## config.mk

```make
export PLATFORM = ihp-sg13g2
export DESIGN_NAME = axil_read_arbiter
export DESIGN_NICKNAME = d
export VERILOG_FILES = /design/src/rtl/axil_read_arbiter.sv
export SDC_FILE = /design/constraint.sdc
export NUM_CORES = 1
export LEC_CHECK = 0
export BUFFER_PORTS_ARGS = -buffer_cell sg13g2_buf_2
export CAP_MARGIN = 30
export CORE_MARGIN = 20
export CORE_UTILIZATION = 37
export DETAILED_ROUTE_END_ITERATION = 10
export PLACE_DENSITY = 0.81
export SLEW_MARGIN = 40
export SYNTH_ARGS = -nofsm -noshare
export SYNTH_HDL_FRONTEND = slang
export SYNTH_SLANG_ARGS = --single-unit
```

## constraint.sdc

```tcl
create_clock -name i_Clock -period 1 [get_ports i_Clock]
set_clock_uncertainty 0.1 [all_clocks]
set_input_delay 0.1 -clock i_Clock [delete_from_list [all_inputs] [get_ports i_Clock]]
set_output_delay 0.1 -clock i_Clock [all_outputs]
set_load 0.05 [all_outputs]
```

## src/rtl/axil_read_arbiter.sv

```systemverilog
// Purpose : shares one AXI-Lite read channel between instruction fetch and data load.
// Latency : Valid is high 3 cycles after the request is sampled in S_IDLE, plus one cycle per AR/R stall.
// Backpress: one transaction at a time; requests are level signals held until Valid, and slave stalls hold the FSM.
//
// Ports:
//   i_Clock, i_Reset_n                  clock (rising edge), async active-low reset
//   i_Instr_Req/Addr, o_Instr_Data/Valid fetch requester (level req, 1-cycle valid pulse)
//   i_Data_Req/Addr,  o_Data_Rdata/Valid load requester  (level req, 1-cycle valid pulse)
//   o_axil_ar*, i_axil_arready          AXI-Lite read address channel
//   i_axil_r*,  o_axil_rready           AXI-Lite read data channel
//   o_Busy                              high whenever the FSM is not idle
// Build option: define ARB_ROUND_ROBIN_EN for round-robin tie breaking;
//   otherwise data has fixed priority over instr.
module axil_read_arbiter #(
   parameter int XLEN       = 32,
   parameter int ADDR_WIDTH = 16,
   parameter int DATA_WIDTH = 32
) (
   input  logic                  i_Clock,
   input  logic                  i_Reset_n,
   input  logic                  i_Instr_Req,
   input  logic [XLEN-1:0]       i_Instr_Addr,
   output logic [DATA_WIDTH-1:0] o_Instr_Data,
   output logic                  o_Instr_Valid,
   input  logic                  i_Data_Req,
   input  logic [XLEN-1:0]       i_Data_Addr,
   output logic [DATA_WIDTH-1:0] o_Data_Rdata,
   output logic                  o_Data_Valid,
   output logic [ADDR_WIDTH-1:0] o_axil_araddr,
   output logic                  o_axil_arvalid,
   input  logic                  i_axil_arready,
   input  logic [DATA_WIDTH-1:0] i_axil_rdata,
   input  logic                  i_axil_rvalid,
   output logic                  o_axil_rready,
   output logic                  o_Busy
);

   localparam logic [1:0] S_IDLE = 2'd0;
   localparam logic [1:0] S_AR   = 2'd1;
   localparam logic [1:0] S_R    = 2'd2;
   localparam logic [1:0] S_DONE = 2'd3;

   logic [1:0]            state_q;
   logic                  grant_data_q;   // 1: data port owns the transaction
   logic [ADDR_WIDTH-1:0] addr_q;
   logic [DATA_WIDTH-1:0] data_q;
   logic                  any_req;
   logic                  pick_data;

   assign any_req = i_Instr_Req | i_Data_Req;

`ifdef ARB_ROUND_ROBIN_EN
   // Remembers who won last; resets to DATA so the first tie goes to instr.
   logic last_data_q;

   assign pick_data = i_Data_Req & (~i_Instr_Req | ~last_data_q);

   always_ff @(posedge i_Clock or negedge i_Reset_n) begin
      if (!i_Reset_n) begin
         last_data_q <= 1'b1;
      end else if (state_q == S_IDLE && any_req) begin
         last_data_q <= pick_data;
      end
   end
`else
   // Fixed priority: a load always beats a fetch.
   assign pick_data = i_Data_Req;
`endif

   // Only the low ADDR_WIDTH bits reach the bus; upper address bits are dropped.
   logic unused_addr_bits;
   assign unused_addr_bits = ^{i_Instr_Addr, i_Data_Addr};

   always_ff @(posedge i_Clock or negedge i_Reset_n) begin
      if (!i_Reset_n) begin
         state_q      <= S_IDLE;
         grant_data_q <= 1'b0;
         addr_q       <= '0;
         data_q       <= '0;
      end else begin
         case (state_q)
            S_IDLE: begin
               if (any_req) begin
                  grant_data_q <= pick_data;
                  addr_q       <= pick_data ? i_Data_Addr[ADDR_WIDTH-1:0]
                                            : i_Instr_Addr[ADDR_WIDTH-1:0];
                  state_q      <= S_AR;
               end
            end
            S_AR: begin
               if (i_axil_arready) begin
                  state_q <= S_R;
               end
            end
            S_R: begin
               if (i_axil_rvalid) begin
                  data_q  <= i_axil_rdata;
                  state_q <= S_DONE;
               end
            end
            default: begin
               state_q <= S_IDLE;
            end
         endcase
      end
   end

   // Outputs decode straight from state so reset clears them in the same cycle.
   assign o_axil_arvalid = (state_q == S_AR);
   assign o_axil_araddr  = (state_q == S_AR) ? addr_q : '0;
   assign o_axil_rready  = (state_q == S_R);
   assign o_Busy         = (state_q != S_IDLE);
   assign o_Instr_Valid  = (state_q == S_DONE) & ~grant_data_q;
   assign o_Data_Valid   = (state_q == S_DONE) &  grant_data_q;
   assign o_Instr_Data   = o_Instr_Valid ? data_q : '0;
   assign o_Data_Rdata   = o_Data_Valid  ? data_q : '0;

endmodule

```

==> impl_results.md, run 1 <==
* GRT Total Usage at between 8 and 9%
* Critical path class: flip-flop to output pin
* Setup TNS at -14.89 ns
* Post-Synthesis Cells at between 200 and 250
* Leakage at approximately 340 nW
* Post-synth top area cell: dfrbpq_1
* Sequential share of the synthesized area at a little over half
* Final WS setup at -0.188 ns
* Initial antenna violation count at 0
* # setup viols final at between 100 and 150
* Tapcells at 0
* Reg2reg start: state_q[0]
* Ant diodes at 0
* Share of the synthesized area in the top cell type at between 50% and 60%
* Sink Count at 51
* Final hold violations at 0
* FMAX at around 840 MHz
* Syn_nets at 328
* HP Class: input port to asynchronous set/reset pin
* Synth area leaders: dfrbpq_1 (53%), mux2_1 (23%), and2_1 (15%)
* Vias at roughly 2500
* Count leader, synth: and2_1
* Nets at 570
* HPWL Detailed at about 9.9 mm
* Post-route DRC at 0
* Pre-CTS WS at -0.0106 ns
* Critical path launch point type: flip-flop
* Slew headroom at between 80% and 90%
* Initial core utilization at 38.4%
* Ports at 187
* DRT Pass-1 Iters at 4
* Drt total wl at ~15 mm
* DRT Metal2 WL at around 9 mm
* Hold WS at between 0.03 and 0.04 ns
* Max-cap violations at 0
* GP Congestion at between 0.5 and 0.6
* Reg-to-reg slack, setup at -0.06 ns
* Number of global-route vias before repair at between 2000 and 3000
* Post-layout util at about 75%
* Power density cells at about 1200 nW/um^2
* Share of layout cells above drive strength 1 at 58.1%
* Port bufs at between 150 and 200
* DR WL Metal4 at ~290 um
* RSZ-0062 raised after global routing: yes
* Fin crit share at 119%
* First-pass GRT wire length at 22.0 mm
* Tightest Pin Transition at roughly 0.27 ns
* Req. time, crit path at 0.80 ns
* Core footprint at about 12000 um^2
* Routed WL per cell at around 32 um
* Syn Area/Cell at approximately 21 um^2
* Design Power at 11.2 mW
* 1st-iter DRT viols at between 100 and 150
* Crit path max fanout at 8
* Area of the mapped netlist at 4750 um^2
* Failing checks: setup timing
* Worst setup EP type: output pin
* Maximum vdd drop at roughly 12 mV
* Die X at approximately 150 um
* Largest net degree at the start of global routing at 9
* Max-fanout violation count at 0
* Worst r2r path cells at 6
* Num rows at 29
* Reg clk slew, reported paths at 0.05 ns
* Metal3 routed WL at between 5 and 6 mm
* Synth cell types at 19
* Area Overhead vs Synth at 94.2%
* Vias per inst at about 5.2
* Max Slew Vio Count at 0
* Die area at between 20000 and 25000 um^2
* Status: finished, violations left
* Clk buf depth at 2
* Worst r2r dst: addr_q[11]
* Crit path arrival time at ~1 ns
* Routed Antenna Nets at 0
* Clk Latency, worst-skew pair at roughly 0.23 ns
* Yosys warns at 1
* Synth Register Bits at 51
* Synth Flop Type: dfrbpq_1
* Root buf cell: buf_4
* Global route overflow at 0
* Die height at approximately 150 um
* Fill count at between 400 and 500
* Inserted Clock Buffers at 9
* Crit path time final at roughly 1.2 ns
* H-tree depth at 3
* CTS tree: built
* Post-synth top cells: and2_1 (80), mux2_1 (61), dfrbpq_1 (51), buf_2 (7)
## per-stage QoR
| stage | cell area [um^2] | cells |
|---|---|---|
| floorplan | 4850 | 226 |
| global placement | 6690 | 409 |
| detailed placement | 6690 | 409 |
| CTS | 8890 | 470 |
| global route | 9220 | 473 |
| finish | 9220 | 473 |
## layout make-up
cell class                      count  area, um^2  area share [%]
Inverter                            2        12.7           0.138
Clock inverter                      5        27.2           0.295
Sequential cell                    51        2500            27.1
Multi-Input combinational cell    156        2130            23.1
Clock buffer                       11         145            1.57
Timing Repair Buffer              248        4410            47.8
## critical path, stage by stage, from the launching register on
cell and delay, ns:
dfrbpq_1 0.19, inv_2 0.03, and3_2 0.14, buf_8 0.10, buf_8 0.09, and2_2 0.11, buf_8 0.09
## kinds of logic (layout without fill, tap and decap cells)
family	after synthesis	after routing	share of synthesized area [%]
and+or+nand+nor	88	88	17.1
buffers and inverters	19	266	4.78
AOI/OAI and AO/OA	4	4	0.917
muxes	64	64	24.6
DFF	51	51	52.6
## worst max-delay path by stage
stage	startpoint	endpoint	slack, ns	cells after the start
finish	grant_data_q	o_Instr_Data[15]	-0.19	6
global route	grant_data_q	o_Instr_Data[19]	-0.25	6
CTS	grant_data_q	o_Instr_Data[20]	-0.21	6
detailed placement	state_q[0]	o_Data_Rdata[1]	-0.01	5
global placement	state_q[0]	o_axil_araddr[6]	0.004	5
floorplan	state_q[1]	data_q[0]	-0.14	4
## power by group
part           switching [mW]  internal, mW  total (mW)
logic                    2.44          3.35        5.79
registers               0.448          4.16        4.61
clock network           0.442         0.369       0.811
total                    3.33          7.89        11.2
## cells in the final DEF (no fill, tap or decap), types with 2 or more instances in the layout
master	synthesis	final
dfrbpq_1	51	49
buf_1	4	17
a21o_1	2	2
buf_16	0	10
dfrbpq_2	0	2
buf_4	2	10
buf_8	4	108
dlygate4sd3_1	0	34
mux2_2	3	3
inv_1	2	6
and2_2	0	57
buf_2	7	80
and2_1	80	23
mux2_1	61	61
## timing repair
| action | in CTS | in global routing |
|---|---|---|
| setup buffers | 11 | 4 |
| gates cloned | 0 | 0 |
| endpoints found under the hold margin | 35 | 0 |
| hold buffers | 34 | 0 |
| resized for setup | 193 | 29 |
| endpoints found under the setup margin | 111 | 133 |
| pin swaps | 7 | 3 |
## sequential cells by signal (all words and copies together), names as in the netlist
signal / flops
addr_q: 16
data_q: 32
grant_data_q: 1
state_q: 2
## per-layer routing
metal   share of wire [%]  GRT usage, %
Metal2                 61          24.4
Metal5                  0             0
Metal4                1.9         0.311
Metal3                 37          11.6
No activity file was read; power rests on OpenSTA's default activity.
==> run 2, diff against run 1 <==
--- a/config.mk
+++ b/config.mk
@@ -5,12 +5,13 @@
 export SDC_FILE = /design/constraint.sdc
 export NUM_CORES = 1
 export LEC_CHECK = 0
+export ABC_AREA = 1
 export BUFFER_PORTS_ARGS = -buffer_cell sg13g2_buf_2
 export CAP_MARGIN = 30
 export CORE_MARGIN = 20
 export CORE_UTILIZATION = 37
 export DETAILED_ROUTE_END_ITERATION = 10
-export PLACE_DENSITY = 0.81
+export PLACE_DENSITY = 0.78
 export SLEW_MARGIN = 40
 export SYNTH_ARGS = -nofsm -noshare
 export SYNTH_HDL_FRONTEND = slang
==> impl_results.md, run 2 <==
* Status: finished, violations left
* Failing checks: setup timing
* Max-cap violations at 0
* HPWL Detailed at between 10 and 15 mm
* Global route overflow at 0
* Syn Area/Cell at between 10 and 15 um^2
* # setup viols final at 130
* Drt total wl at roughly 18 mm
* Synth area leaders: dfrbpq_1 (45%), nand2_2 (18%), nand2_1 (14%)
* Post-Synthesis Cells at 403
* Area Overhead vs Synth at 84.6%
* GR Layer Usage Metal3 at between 10% and 20%
* Design Power at 11.5 mW
* H-tree depth at 3
* Final WS setup at -0.206 ns
* Largest registers: data_q x32, addr_q x16, state_q x2
* Core footprint at ~14000 um^2
* Final hold violations at 0
* Post-route DRC at 0
* Placed cells at approximately 590
* Number of global-route vias before repair at between 3000 and 4000
* Non-Filler Cell Area, Final at 10300 um^2
* HP Class: input port to flip-flop
* Tapcells at 0
* Biggest register: data_q
* Crit path arrival time at about 1 ns
* Gr busiest metal: Metal2
* Crit path time final at around 1.2 ns
* Tightest Pin Transition at 0.232 ns
* Clk Latency, worst-skew pair at ~0.23 ns
* Max Slew Vio Count at 0
* Max-fanout violation count at 0
* Metal4 GRT Util at less than 1%
* Share of the synthesized area in the top cell type at 44.8%
* Dpl cell area at approximately 7300 um^2
* Synth Flop Type: dfrbpq_1
* Die height at approximately 160 um
* Ports at approximately 190
* Routed WL per cell at between 20 and 30 um
* Most common cell after layout, fill and taps aside: nand2_2
* Slew headroom at around nine tenths
* Req. time, crit path at 0.80 ns
* Leakage at ~400 nW
* Fin crit share at 121%
* Metal2 usage at 23.8%
* Worst setup EP type: output pin
* Max reg flops at 32
* Critical path class: flip-flop to output pin
* RSZ-0062 raised after global routing: yes
* DRT Pass-1 Iters at 4
* 1st-iter DRT viols at about 150
* Maximum vdd drop at approximately 32 mV
* Post-synth top area cell: dfrbpq_1
* Pre-CTS WS at between 0.0001 and 0.00015 ns
* Ant diodes at 0
* GRT Total Usage at under 10%
* Vias at 3331
* Die area at roughly 27000 um^2
* Fin cells at 658
* Largest net degree at the start of global routing at 9
* Die X at between 150 and 200 um
* Synth cell types at 18
* Post-synth top cells: nand2_1 (110), nand2_2 (93), nor2_1 (64), dfrbpq_1 (51), inv_1 (37)
* Yosys warns at 1
* Num rows at 31
* Root buf cell: buf_4
* Reg clk slew, reported paths at 0.05 ns
* Area of the mapped netlist at ~5600 um^2
* Sink Count at between 50 and 60
* Most frequent cells in the layout: nand2_2 (132), buf_8 (108), buf_2 (79)
* Count leader, synth: nand2_1
* Vias per inst at just over 5
* CTS tree: built
* Power density cells at 1120 nW/um^2
* Initial antenna violation count at 0
* GP Congestion at slightly above 0.6
* Port bufs at between 150 and 200
* Routed Antenna Nets at 0
* Inserted Clock Buffers at 9
* Nets at 757
* First-pass GRT wire length at about 27 mm
* Syn_nets at 505
* FMAX at between 800 and 900 MHz
* Critical path launch point type: flip-flop
* Hold WS at approximately 0.014 ns
* Clk buf depth at 2
* Initial core utilization at 38.9%
* Share of layout cells above drive strength 1 at about two thirds
* Synth Register Bits at slightly above 50
* Crit path max fanout at 8
* Sequential share of the synthesized area at 44.8%
[run 2: changes by cell type after synthesis, moves of 3 or more]
cell and delta:
nor2_2 +4, nand2_2 +92, mux2_1 -61, mux2_2 -3
nor2b_1 +15, nand2_1 +110, and2_1 -80, inv_1 +35
buf_1 -4, buf_4 +5, nor2_1 +64
[run 2: area by class of cell]
type	instances	area, um^2
multi-input combinational	292	2950
fill	590	4040
inverter	41	269
clock inverter	5	27.2
clock buffer	9	131
sequential	51	2500
timing repair buffer	260	4430
[run 2: final timing paths]
kind | startpoint | end | slack [ns] | depth (start not counted)
setup / recovery | state_q[0] | o_Instr_Data[15] | -0.21 | 7
hold / removal | i_Instr_Addr[1] | addr_q[1] | 0.01 | 5
setup reg to reg | state_q[0] | data_q[10] | -0.05 | 9
hold reg to reg | data_q[3] | data_q[3] | 0.19 | 2
max in group asynchronous | i_Reset_n | grant_data_q | 0.10 | 4
min in group asynchronous | i_Reset_n | data_q[16] | 0.35 | 2
[run 2: metal layers]
layer   routed length [um]  part of all wire [%]  vias up
Metal5                   0                     0        -
Metal4                 643                   3.6        0
Metal3                7530                    42       81
Metal2                9890                    55     1523
Metal1                   -                     -     1727
[run 2: cell families (layout without fill, tap and decap cells)]
kind of cell    Yosys count  in the layout  share of synthesized area (%)
compound gates            1              1                          0.163
flops                    51             51                           44.8
buf+inv                  60            315                           10.2
simple gates            291            291                           44.9
[run 2: repair_timing]
action                     CTS  global route
pin swaps                   10            19
cloned                       0             0
hold endpoints to repair    35             0
hold buffers                34             0
resized for setup          287            41
setup endpoints to repair  100           135
setup buffers               18            13
[run 2: metrics by stage]
stage               utilization (%)  setup TNS (ns)
finish                         71.8          -13.48
CTS                            70.0          -15.91
global placement               50.9               0
detailed placement             50.9               0
floorplan                         -           -4.02
global route                   71.8          -22.31
[run 2: critical path, stage by stage, from the launching register on]
cell and delay, ns:
dfrbpq_2 0.21, nand2_2 0.05, inv_2 0.04, nand2b_1 0.07, buf_8 0.11, buf_8 0.09, nor2_2 0.09, buf_8 0.11
[run 2: report_power, final]
| part | switching, mW | internal (mW) |
|---|---|---|
| logic | 3.16 | 3.09 |
| registers | 0.410 | 4.07 |
| clock network | 0.467 | 0.347 |
| total | 4.03 | 7.51 |
==> run 3, diff against run 2 <==
--- a/config.mk
+++ b/config.mk
@@ -12,6 +12,8 @@
 export CORE_UTILIZATION = 37
 export DETAILED_ROUTE_END_ITERATION = 10
 export PLACE_DENSITY = 0.78
+export RECOVER_POWER = 25
+export REMOVE_ABC_BUFFERS = 1
 export SLEW_MARGIN = 40
 export SYNTH_ARGS = -nofsm -noshare
 export SYNTH_HDL_FRONTEND = slang
==> impl_results.md, run 3 (synthesis results as in run 2) <==
* DRT Metal2 WL at 9.52 mm
* Clk buf depth at 2
* Area Overhead vs Synth at 77.9%
* Status: finished, violations left
* DR WL Metal4 at approximately 970 um
* 1st-iter DRT viols at 221
* Reg clk slew, reported paths at ~0.050 ns
* Initial core utilization at 38.9%
* Routed Antenna Nets at 0
* Failing checks: setup timing
* Number of global-route vias before repair at 3509
* Tapcells at 0
* Biggest register: data_q
* Port bufs at around 150
* Critical path endpoint: o_Data_Rdata[12]
* Ant diodes at 0
* Largest registers: data_q x32, addr_q x16, state_q x2
* Critical path class: flip-flop to output pin
* First-pass GRT wire length at approximately 27 mm
* Inserted Clock Buffers at 9
* Power density cells at 1120 nW/um^2
* Max-fanout violation count at 0
* Max reg flops at 32
* Drt total wl at 18.9 mm
* RSZ-0062 raised after global routing: yes
* Crit path time final at 1.29 ns
* Worst setup EP type: output pin
* Die X at roughly 160 um
* # setup viols final at ~110
* Final WS setup at -0.291 ns
* Metal3 routed WL at approximately 8.4 mm
* Worst r2r path cells at 8
* Worst r2r dst: data_q[16]
* Slowest stage delay, CP at 0.20 ns
* H-tree depth at 3
* Global route overflow at 0
* Die area at 26500 um^2
* Fin crit share at 129%
* Tightest Pin Transition at between 0.2 and 0.25 ns
* Critical path launch point type: flip-flop
* Crit path cell chain: nand2_2, inv_2, buf_2, nand2_2, buf_8, buf_1, nor2_2, buf_8
* GRT Total Usage at under 10%
* Sink Count at around 50
* GP Congestion at around 0.6
* Max-cap violations at 0
* CTS tree: built
* Largest net degree at the start of global routing at 9
* Ports at 187
* Leakage at 414 nW
* Reg2reg start: state_q[1]
* Reg-to-reg slack, setup at -0.06 ns
* Final hold violations at 0
* Nets at roughly 750
* Placed cells at between 500 and 600
* Most frequent cells in the layout: nand2_1 (109), buf_8 (100), nand2_2 (94)
* Most common cell after layout, fill and taps aside: nand2_1
* Crit. path cell count at 8
* HPWL Detailed at approximately 12 mm
* Fill count at between 600 and 700
* Post-layout util at between 60% and 70%
* Critical path buffers and inverters at 5
* Post-route DRC at 0
* Crit path max-delay family: buffers and inverters
* Worst Setup SP: state_q[0]
* Core footprint at between 10000 and 15000 um^2
* Vias per inst at about 5.2
* Clk Latency, worst-skew pair at about 0.23 ns
* Max Slew Vio Count at 0
* Pre-CTS WS at -0.129 ns
* Maximum vdd drop at 22.7 mV
* Crit path max fanout at 8
* FMAX at approximately 770 MHz
* Die height at 163 um
* Share of layout cells above drive strength 1 at about three fifths
* Req. time, crit path at roughly 0.80 ns
* HP Class: input port to flip-flop
* Slew headroom at between 90% and 100%
* CP max stage cell: dfrbpq_2
* Num rows at 31
* Routed WL per cell at just under 30 um
* Vias at between 3000 and 4000
* Fin cells at approximately 650
* Crit path arrival time at 1.09 ns
* Root buf cell: buf_4
* DRT Pass-1 Iters at 4
* Initial antenna violation count at 0
## run 3: cell type report
class	instances	area (um^2)	area share, %
clock inverters	5	27.2	0.274
flip-flops and latches	51	2500	25.2
repair buffers	248	4190	42.2
clock buffers	9	131	1.32
inverters	41	272	2.74
multi-input cells	292	2810	28.3
## run 3: worst min-delay path by stage
stage,start,end,slack [ns],depth (start not counted)
3_3_place_gp,i_axil_rdata[10],data_q[10],0.17,3
2_1_floorplan,i_Reset_n,addr_q[0],0.1,0
3_5_place_dp,i_axil_rdata[24],data_q[24],0.17,3
5_1_grt,i_Data_Addr[10],addr_q[10],0.01,5
6_report,i_Instr_Addr[5],addr_q[5],0.02,5
4_1_cts,i_Instr_Addr[14],addr_q[14],0.007,5
## run 3: repair_timing
action                                 CTS  global route
hold buffers                            33             1
setup buffers                            4             7
gates resized for setup                250            45
pin swaps                                3             7
endpoints found under the hold margin   33             1
setup endpoints to repair              123           133
## run 3: stage by stage
stage          setup TNS, ns  power, mW  instance area (um^2)  hold WS [ns]
2_1_floorplan         -39.81       6.85                  5260        0.0970
3_3_place_gp           -2.50       8.13                  7220         0.169
3_5_place_dp           -4.14       8.26                  7220         0.171
4_1_cts               -15.86       10.4                  9510       0.00721
5_1_grt               -24.82       11.6                  9930        0.0101
6_report              -15.69       11.1                  9930        0.0192
## run 3: report_power, final
group	internal (mW)	switching, mW	total [mW]
clock network	0.347	0.451	0.798
registers	4.07	0.362	4.43
logic	2.77	3.13	5.90
total	7.19	3.94	11.1
## run 3: tightest hold or removal path: cells and delay by family
family | cells | cell delay, ns
buf+inv | 1 | 0.06
simple gates | 4 | 0.16
## run 3: metal layers
metal | GRT usage, % | share of wire, % | vias to the layer above
Metal5 | 0 | 0.048 | -
Metal4 | 0.520 | 5.1 | 2
Metal3 | 14.3 | 44 | 129
Metal2 | 23.0 | 50 | 1550
Metal1 | - | - | 1700
